File: config.mk
export PLATFORM = asap7
export DESIGN_NAME = subtrator_serial
export DESIGN_NICKNAME = d
export VERILOG_FILES = /design/src/rtl/subtrator_pkg.sv /design/src/rtl/somadorCompleto.sv /design/src/rtl/subtrator_serial.sv
export SDC_FILE = /design/constraint.sdc
export NUM_CORES = 1
export LEC_CHECK = 0
export BUFFER_PORTS_ARGS = -buffer_cell BUFx2_ASAP7_75t_R
export CAP_MARGIN = 20
export CORE_ASPECT_RATIO = 0.6
export CORE_MARGIN = 1
export CORE_UTILIZATION = 45
export CORNER = TC
export CTS_BUF_LIST = BUFx16f_ASAP7_75t_R
export DETAILED_ROUTE_END_ITERATION = 8
export GPL_ROUTABILITY_DRIVEN = 1
export PLACE_DENSITY = 0.69
export SYNTH_ARGS = -nofsm -noshare
export SYNTH_HDL_FRONTEND = slang
export SYNTH_SLANG_ARGS = --single-unit
File: constraint.sdc
# times in ps, capacitances in fF
create_clock -name clk -period 200 [get_ports clk]
set_clock_uncertainty 10 [all_clocks]
set_input_delay 20 -clock clk [delete_from_list [all_inputs] [get_ports clk]]
set_output_delay 20 -clock clk [all_outputs]
set_load 3 [all_outputs]
File: src/rtl/subtrator_pkg.sv
// Shared definitions for the bit-serial subtractor: FSM encoding and default width.
package subtrator_pkg;

    localparam int SUB_N_DEF = 4;

    typedef enum logic [1:0] {
        OCIOSO = 2'b00,
        CALC   = 2'b01,
        FIM    = 2'b10
    } state_t;

endpackage

File: src/rtl/somadorCompleto.sv
// One-bit full adder slice; purely combinational.
module somadorCompleto (
    output logic s,
    output logic cout,
    input  logic a,
    input  logic b,
    input  logic cin
);

    assign s    = a ^ b ^ cin;
    assign cout = (a & b) | (a & cin) | (b & cin);

endmodule

File: src/rtl/subtrator_serial.sv
// Bit-serial N-bit subtractor ss = aa - bb - bbin, LSB first through one full-adder slice.
// Latency N+1 cycles start-to-done; start is ignored while busy, results held until the next done.
module subtrator_serial
    import subtrator_pkg::*;
#(
    parameter int N = SUB_N_DEF
) (
    input  logic         clk,
    input  logic         rst_n,
    input  logic         start,
    input  logic [N-1:0] aa,
    input  logic [N-1:0] bb,
    input  logic         bbin,
    output logic         busy,
    output logic         done,
    output logic [N-1:0] ss,
    output logic         bbout,
    output logic         ovf
);

    localparam int CW = $clog2(N);
    localparam logic [CW-1:0] LAST = CW'(N - 1);

    state_t         r_state;
    logic [CW-1:0]  r_cnt;
    logic [N-1:0]   r_a;
    logic [N-1:0]   r_b;
    logic [N-1:0]   r_res;
    logic           r_carry;

    logic           w_s;
    logic           w_cout;
    logic           w_b_inv;

    // Subtraction as a + ~b + ~borrow: the slice only ever sees the inverted subtrahend bit.
    assign w_b_inv = ~r_b[0];

    somadorCompleto u_slice (
        .s    (w_s),
        .cout (w_cout),
        .a    (r_a[0]),
        .b    (w_b_inv),
        .cin  (r_carry)
    );

    always_ff @(posedge clk or negedge rst_n) begin
        if (!rst_n) begin
            r_state <= OCIOSO;
            r_cnt   <= '0;
            r_a     <= '0;
            r_b     <= '0;
            r_res   <= '0;
            r_carry <= 1'b0;
            busy    <= 1'b0;
            done    <= 1'b0;
            ss      <= '0;
            bbout   <= 1'b0;
            ovf     <= 1'b0;
        end else begin
            done <= 1'b0;
            case (r_state)
                OCIOSO, FIM: begin
                    if (start) begin
                        r_a     <= aa;
                        r_b     <= bb;
                        r_carry <= ~bbin;
                        r_cnt   <= '0;
                        busy    <= 1'b1;
                        r_state <= CALC;
                    end else begin
                        r_state <= OCIOSO;
                    end
                end
                CALC: begin
                    r_res   <= {w_s, r_res[N-1:1]};
                    r_a     <= r_a >> 1;
                    r_b     <= r_b >> 1;
                    r_carry <= w_cout;
                    r_cnt   <= r_cnt + 1'b1;
                    if (r_cnt == LAST) begin
                        // r_carry is the carry into the MSB on this final slice step.
                        ss      <= {w_s, r_res[N-1:1]};
                        bbout   <= ~w_cout;
                        ovf     <= r_carry ^ w_cout;
                        done    <= 1'b1;
                        busy    <= 1'b0;
                        r_cnt   <= '0;
                        r_state <= FIM;
                    end
                end
                default: begin
                    busy    <= 1'b0;
                    r_state <= OCIOSO;
                end
            endcase
        end
    end

endmodule
==> flow_summary.ini, run 1 <==
[placed_design]
dp.cells = 185
port_buffers = 19
dp_hpwl_um = 234
place_congestion = 0.495
placed_cell_area_um2 = 20.3

[routing]
totalWireLength_um = 324
drtAntennaViolNets = 0
avgViaCountPerCell = 6.28
dr.pass1.iters = 4
drc_errors = 0
drt_iter0_drc = 34
post_drt_wl_per_cell_um = 1.67
via_count = 1218

[die]
initial_core_util_pct = 48.7
die_y_um = 6.66
rows = 16
num_io_pins = 20
core-area_um2 = 33.4
dieWidth_um = 9.76
die_area_um2 = 64.9

[timing]
hold_viol = 0
max-slew-margin-rel_pct = 65.3
min_period_ps = 220
fin_crit_sh_pct = 110
finalSetupViolCount = 8
finalMaxSlewViolations = 0
max_freq_mhz = 4550
holdWs_ps = 0.382
fin_ws_ps = -19.7
worst_slew_pin_slew_ps = 111
rsz0062_at_grt = yes

[finish]
n_antenna_cell = 0
num-nets-final = 177
drive_above_1_share_pct = 33.3
fin_area_um2 = 22.0
layout_common_cells = DFFASRHQNx1, TIEHIx1, BUFx2
fin_util_pct = 65.9
layoutNonFillerInstCount = 194
areaGrowthSynthToFinish_pct = 35.2

[cts]
clk_pin_slew_ps = 11
root_buffer = BUFx16f
cts_sinks = 24
cts_tree = built
cts.path.max_buffers = 2
cts_made_buffers = 3
clock_latency_ps = 37
htree_levels = 1

[status]
violations = negative setup slack
status = finished, violations left

[synth]
synth.avg_cell_area_um2 = 0.156
ys_seq_elements = 24
syn_inst = 104
synth-seq-area-share_pct = 56.0
ys_warn_count = 1
ys_types = 23
syn-cell-area_um2 = 16.3

[pwr]
p_leak_nw = 14.9
ir_drop_v = 0.0103
p_per_area_nw_per_um2 = 37400

[job]
max_cap_violations = 0

[critical_path]
endpoint_kind = register
required_ps = 210
crit_path_start_kind = register
criticalPathCategory = reg2reg
cp_data_arrival_time_ps = 230
crit_fanout = 3

[min_path]
hp-class = in2async

[grt]
grt_pass1_vias = 1141
grt_use_total_pct = 6.61
grt_pass1_wl_um = 527
grt_overflow_total = 0
grt_max_degree = 25
==> Yosys cell counts (all sizes together) <==
master | number | area (um^2)
AND2 | 2 | 0.175
AND3 | 8 | 0.700
AND4 | 7 | 0.714
AO21 | 7 | 0.642
AO221 | 6 | 0.875
AO32 | 2 | 0.233
AOI21 | 6 | 0.700
AOI221 | 1 | 0.204
BUF | 4 | 0.394
DFFASRHQN | 24 | 9.10
FA | 1 | 0.204
INV | 22 | 0.991
NAND2 | 1 | 0.0875
NOR2 | 2 | 0.175
OA21 | 5 | 0.510
OR2 | 1 | 0.0875
OR3 | 3 | 0.262
TIEHI | 1 | 0.0437
XNOR2 | 1 | 0.160
==> metal layers <==
| metal | vias to the layer above | GRT usage [%] | wire length [um] |
|---|---|---|---|
| M6 | 0 | 0 | 0 |
| M3 | 87 | 13.1 | 151 |
| M2 | 668 | 14.4 | 125 |
| M1 | 447 | - | - |
| M4 | 16 | 2.14 | 31 |
| M7 | - | 0 | 0 |
| M5 | 0 | 2.80 | 16 |
==> timing repair <==
action,4_1_cts,5_1_grt
pin swaps,7,4
gates cloned,1,0
endpoints found under the setup margin,15,19
hold buffers,3,0
setup buffers,3,1
hold endpoints to repair,26,0
gates resized for setup,3,3
==> cell type report <==
| class | instances | area (um^2) |
|---|---|---|
| Clock buffer | 3 | 0.962 |
| Sequential cell | 24 | 9.10 |
| Tie cell | 24 | 1.05 |
| Fill cell | 181 | 11.4 |
| Tap cell | 32 | 0.933 |
| Inverter | 22 | 1.01 |
| Timing Repair Buffer | 35 | 2.97 |
| Multi-Input combinational cell | 54 | 5.96 |
==> power by group <==
group,total [mW],leakage (nW),internal [mW],switching [mW]
combinational,0.394,9.25,0.202,0.192
clock,0.152,1.53,0.104,0.0481
sequential,0.275,4.15,0.232,0.0424
total,0.821,14.9,0.539,0.283
==> cells by family (layout without fill, tap and decap cells) <==
family,Yosys count,after routing,share of synthesized area (%)
buf+inv,26,60,8.52
fa+ha+maj,1,1,1.26
other cells,1,24,0.269
compound gates,27,28,19.5
flops,24,24,56.0
xor+xnor,1,1,0.987
simple gates,24,24,13.5
==> metrics by stage <==
stage                     setup WS, ps  setup TNS, ps  power, mW
after floorplan                  -14.9          -22.0      0.545
after global placement           -14.0          -72.9      0.634
after detailed placement         -19.3           -175      0.641
after CTS                        -20.1          -62.3      0.815
after global routing             -26.4           -134      0.849
final                            -19.7          -74.0      0.821
==> sequential cells by signal (all words and copies together) (netlist names) <==
name and count:
r_cnt 2, ss 4, r_b 4, bbout 1, done 1, busy 1, r_state 2, r_carry 1
r_res 3, ovf 1, r_a 4
==> worst max-delay path, cell delays in order (launching register included) <==
cell and delay (ps):
DFFASRHQNx1 69, FAx1 43, XNOR2x2 32, AND4x1 31, AO21x2 18
==> worst paths after layout <==
| kind | startpoint | slack (ps) | depth (start not counted) | endpoint |
|---|---|---|---|---|
| min in group clk | aa[2] | 1 | 2 | r_a[2] |
| max in group asynchronous | rst_n | 150 | 2 | r_b[0] |
| worst max register to register | r_carry | -20 | 4 | ovf |
| worst max-delay path | r_carry | -20 | 4 | ovf |
| worst min-delay path | rst_n | 0.4 | 2 | ss[2] |
| worst min register to register | bbout | 48 | 1 | bbout |
No activity file was read; power rests on OpenSTA's default activity.
==> inputs of run 2 (changes only) <==
--- a/config.mk
+++ b/config.mk
@@ -14,7 +14,7 @@
 export CTS_BUF_LIST = BUFx16f_ASAP7_75t_R
 export DETAILED_ROUTE_END_ITERATION = 8
 export GPL_ROUTABILITY_DRIVEN = 1
-export PLACE_DENSITY = 0.69
+export PLACE_DENSITY = 0.66
 export SYNTH_ARGS = -nofsm -noshare
 export SYNTH_HDL_FRONTEND = slang
 export SYNTH_SLANG_ARGS = --single-unit
==> constraint.sdc (replaced) <==
# times in ps, capacitances in fF
create_clock -name clk -period 220 [get_ports clk]
set_clock_uncertainty 10 [all_clocks]
set_input_delay 22 -clock clk [delete_from_list [all_inputs] [get_ports clk]]
set_output_delay 22 -clock clk [all_outputs]
set_load 3 [all_outputs]
==> flow_summary.ini, run 2 (same netlist as run 1, synthesis figures left out) <==
[finish]
layoutNonFillerInstCount = 188
areaGrowthSynthToFinish_pct = 30.8
fin_util_pct = 63.7
fillCellCount = 174
multi_input_comb_area_um2 = 5.73
seq_area_um2 = 9.10
drive_above_1_share_pct = 30.1
n_antenna_cell = 0
top_regs = r_a (4), r_b (4), ss (4)
layout_common_cells = DFFASRHQNx1, TIEHIx1, BUFx2
num-nets-final = 170
fin_area_um2 = 21.3

[timing]
max-slew-margin-rel_pct = 66.7
fin_crit_sh_pct = 98.0
finalMaxSlewViolations = 0
fin_ws_ps = 4.49
rsz0062_at_grt = yes
max_freq_mhz = 4640
hold_viol = 0
tns_ps = 0
worst_slew_pin_slew_ps = 106
holdWs_ps = 2.14
min_period_ps = 216
finalSetupViolCount = 0

[routing]
route.m3.wl_um = 146
wl_m2_um = 123
dr.pass1.iters = 4
drtAntennaViolNets = 0
avgViaCountPerCell = 6.32
totalWireLength_um = 314
m4_length_um = 26
via_count = 1189
post_drt_wl_per_cell_um = 1.67
drt_iter0_drc = 31
drc_errors = 0

[pwr]
power_switching_mw = 0.255
p_leak_nw = 13.8
p_per_area_nw_per_um2 = 34300
power.total_mw = 0.728
sw_frac_of_total_pct = 35.0
combPwrFrac_pct = 46.5
ir_drop_v = 0.00968
p_int_mw = 0.474
clockPowerShare_pct = 19.7
seqPwrFrac_pct = 33.7

[grt]
grt_pass1_wl_um = 523
grt_max_degree = 25
grt_overflow_total = 0
grt_pass1_vias = 1169
grt_use_total_pct = 6.39

[placed_design]
post-place-ws_ps = 3.06
dp.cells = 182
place_congestion = 0.509
port_buffers = 19
placed_cell_area_um2 = 20.0
dp_hpwl_um = 233

[die]
dieWidth_um = 9.76
die_y_um = 6.66
initial_core_util_pct = 48.7
core-area_um2 = 33.4
die_area_um2 = 64.9
num_io_pins = 20
rows = 16

[cts]
clk_pin_slew_ps = 11
cts_tree = built
root_buffer = BUFx16f
cts.path.max_buffers = 2
cts_sinks = 24
clock_latency_ps = 37
htree_levels = 1
cts_made_buffers = 3

[critical_path]
r2r.worst_path.cells = 4
r2r_start = r_carry
crit_fanout = 2
required_ps = 230
cp-startpoint = r_carry
crit_end = ovf
max_stage_delay_ps = 70
critPathSlowestCell = DFFASRHQNx1
r2r_setup_slack_ps = 4
cp_data_arrival_time_ps = 225
path_cells = FAx1 > XNOR2x2 > AND4x1 > AO21x2
r2r_end = ovf
criticalPathCategory = reg2reg
crit_path_start_kind = register
endpoint_kind = register

[status]
status = complete, no violations

[job]
max_cap_violations = 0

[min_path]
hp-class = in2reg
run 2: changes by cell type in the layout (fill, tap and decap cells not counted):
cell    previous run  this run
BUFx3              9         6
AND2x2             0         2
AND2x4             2         0
BUFx2             22        20
BUFx6f             4         3
INVx2              3         4
OA21x2             6         5
OR3x1              2         3
OR3x2              1         0
run 2: cell type report:
cell class | count | share of cell area, %
multi-input combinational | 53 | 27.0
tap | 32 | 4.39
sequential | 24 | 42.8
timing repair buffer | 29 | 11.4
clock inverter | 1 | 0.274
clock buffer | 3 | 4.53
inverter | 22 | 4.73
tie | 24 | 4.94
run 2: what timing repair did:
item / CTS / global route
setup buffers: 0 / 1
setup endpoints to repair: 0 / 3
resized for setup: 0 / 1
hold endpoints to repair: 24 / 0
hold buffers: 1 / 0
run 2: layer usage:
| layer | track usage, % | vias up | share of wire, % |
|---|---|---|---|
| M7 | 0 | - | 0 |
| M6 | 0 | 0 | 0 |
| M5 | 2.66 | 0 | 5.7 |
| M4 | 2.50 | 23 | 8.3 |
| M3 | 12.3 | 65 | 46 |
| M2 | 14.0 | 669 | 39 |
| M1 | - | 432 | - |
run 2: power groups by stage:
stage | clock [mW] | combinational (mW) | sequential, mW
5_1_grt | 0.147 | 0.356 | 0.249
2_1_floorplan | 0 | 0.242 | 0.252
6_report | 0.144 | 0.339 | 0.246
3_3_place_gp | 0 | 0.319 | 0.251
3_5_place_dp | 0 | 0.325 | 0.252
4_1_cts | 0.144 | 0.326 | 0.250
run 2: worst min-delay path by stage:
| stage | from | endpoint | slack [ps] | cells past startpoint |
|---|---|---|---|---|
| floorplan | rst_n | bbout | -9 | 0 |
| global placement | rst_n | r_res[1] | 32 | 1 |
| detailed placement | rst_n | r_res[1] | 33 | 1 |
| CTS | aa[3] | r_a[3] | 2 | 2 |
| global route | aa[3] | r_a[3] | 2 | 2 |
| finish | bb[3] | r_b[3] | 2 | 2 |
run 2: critical path: cells and delay by family (launching register included):
family | cells | cell delay, ps
xor gates and xnor gates | 1 | 30
and+or+nand+nor | 1 | 31
DFF | 1 | 70
adders and majority gates | 1 | 40
AOI/OAI and AO/OA | 1 | 18
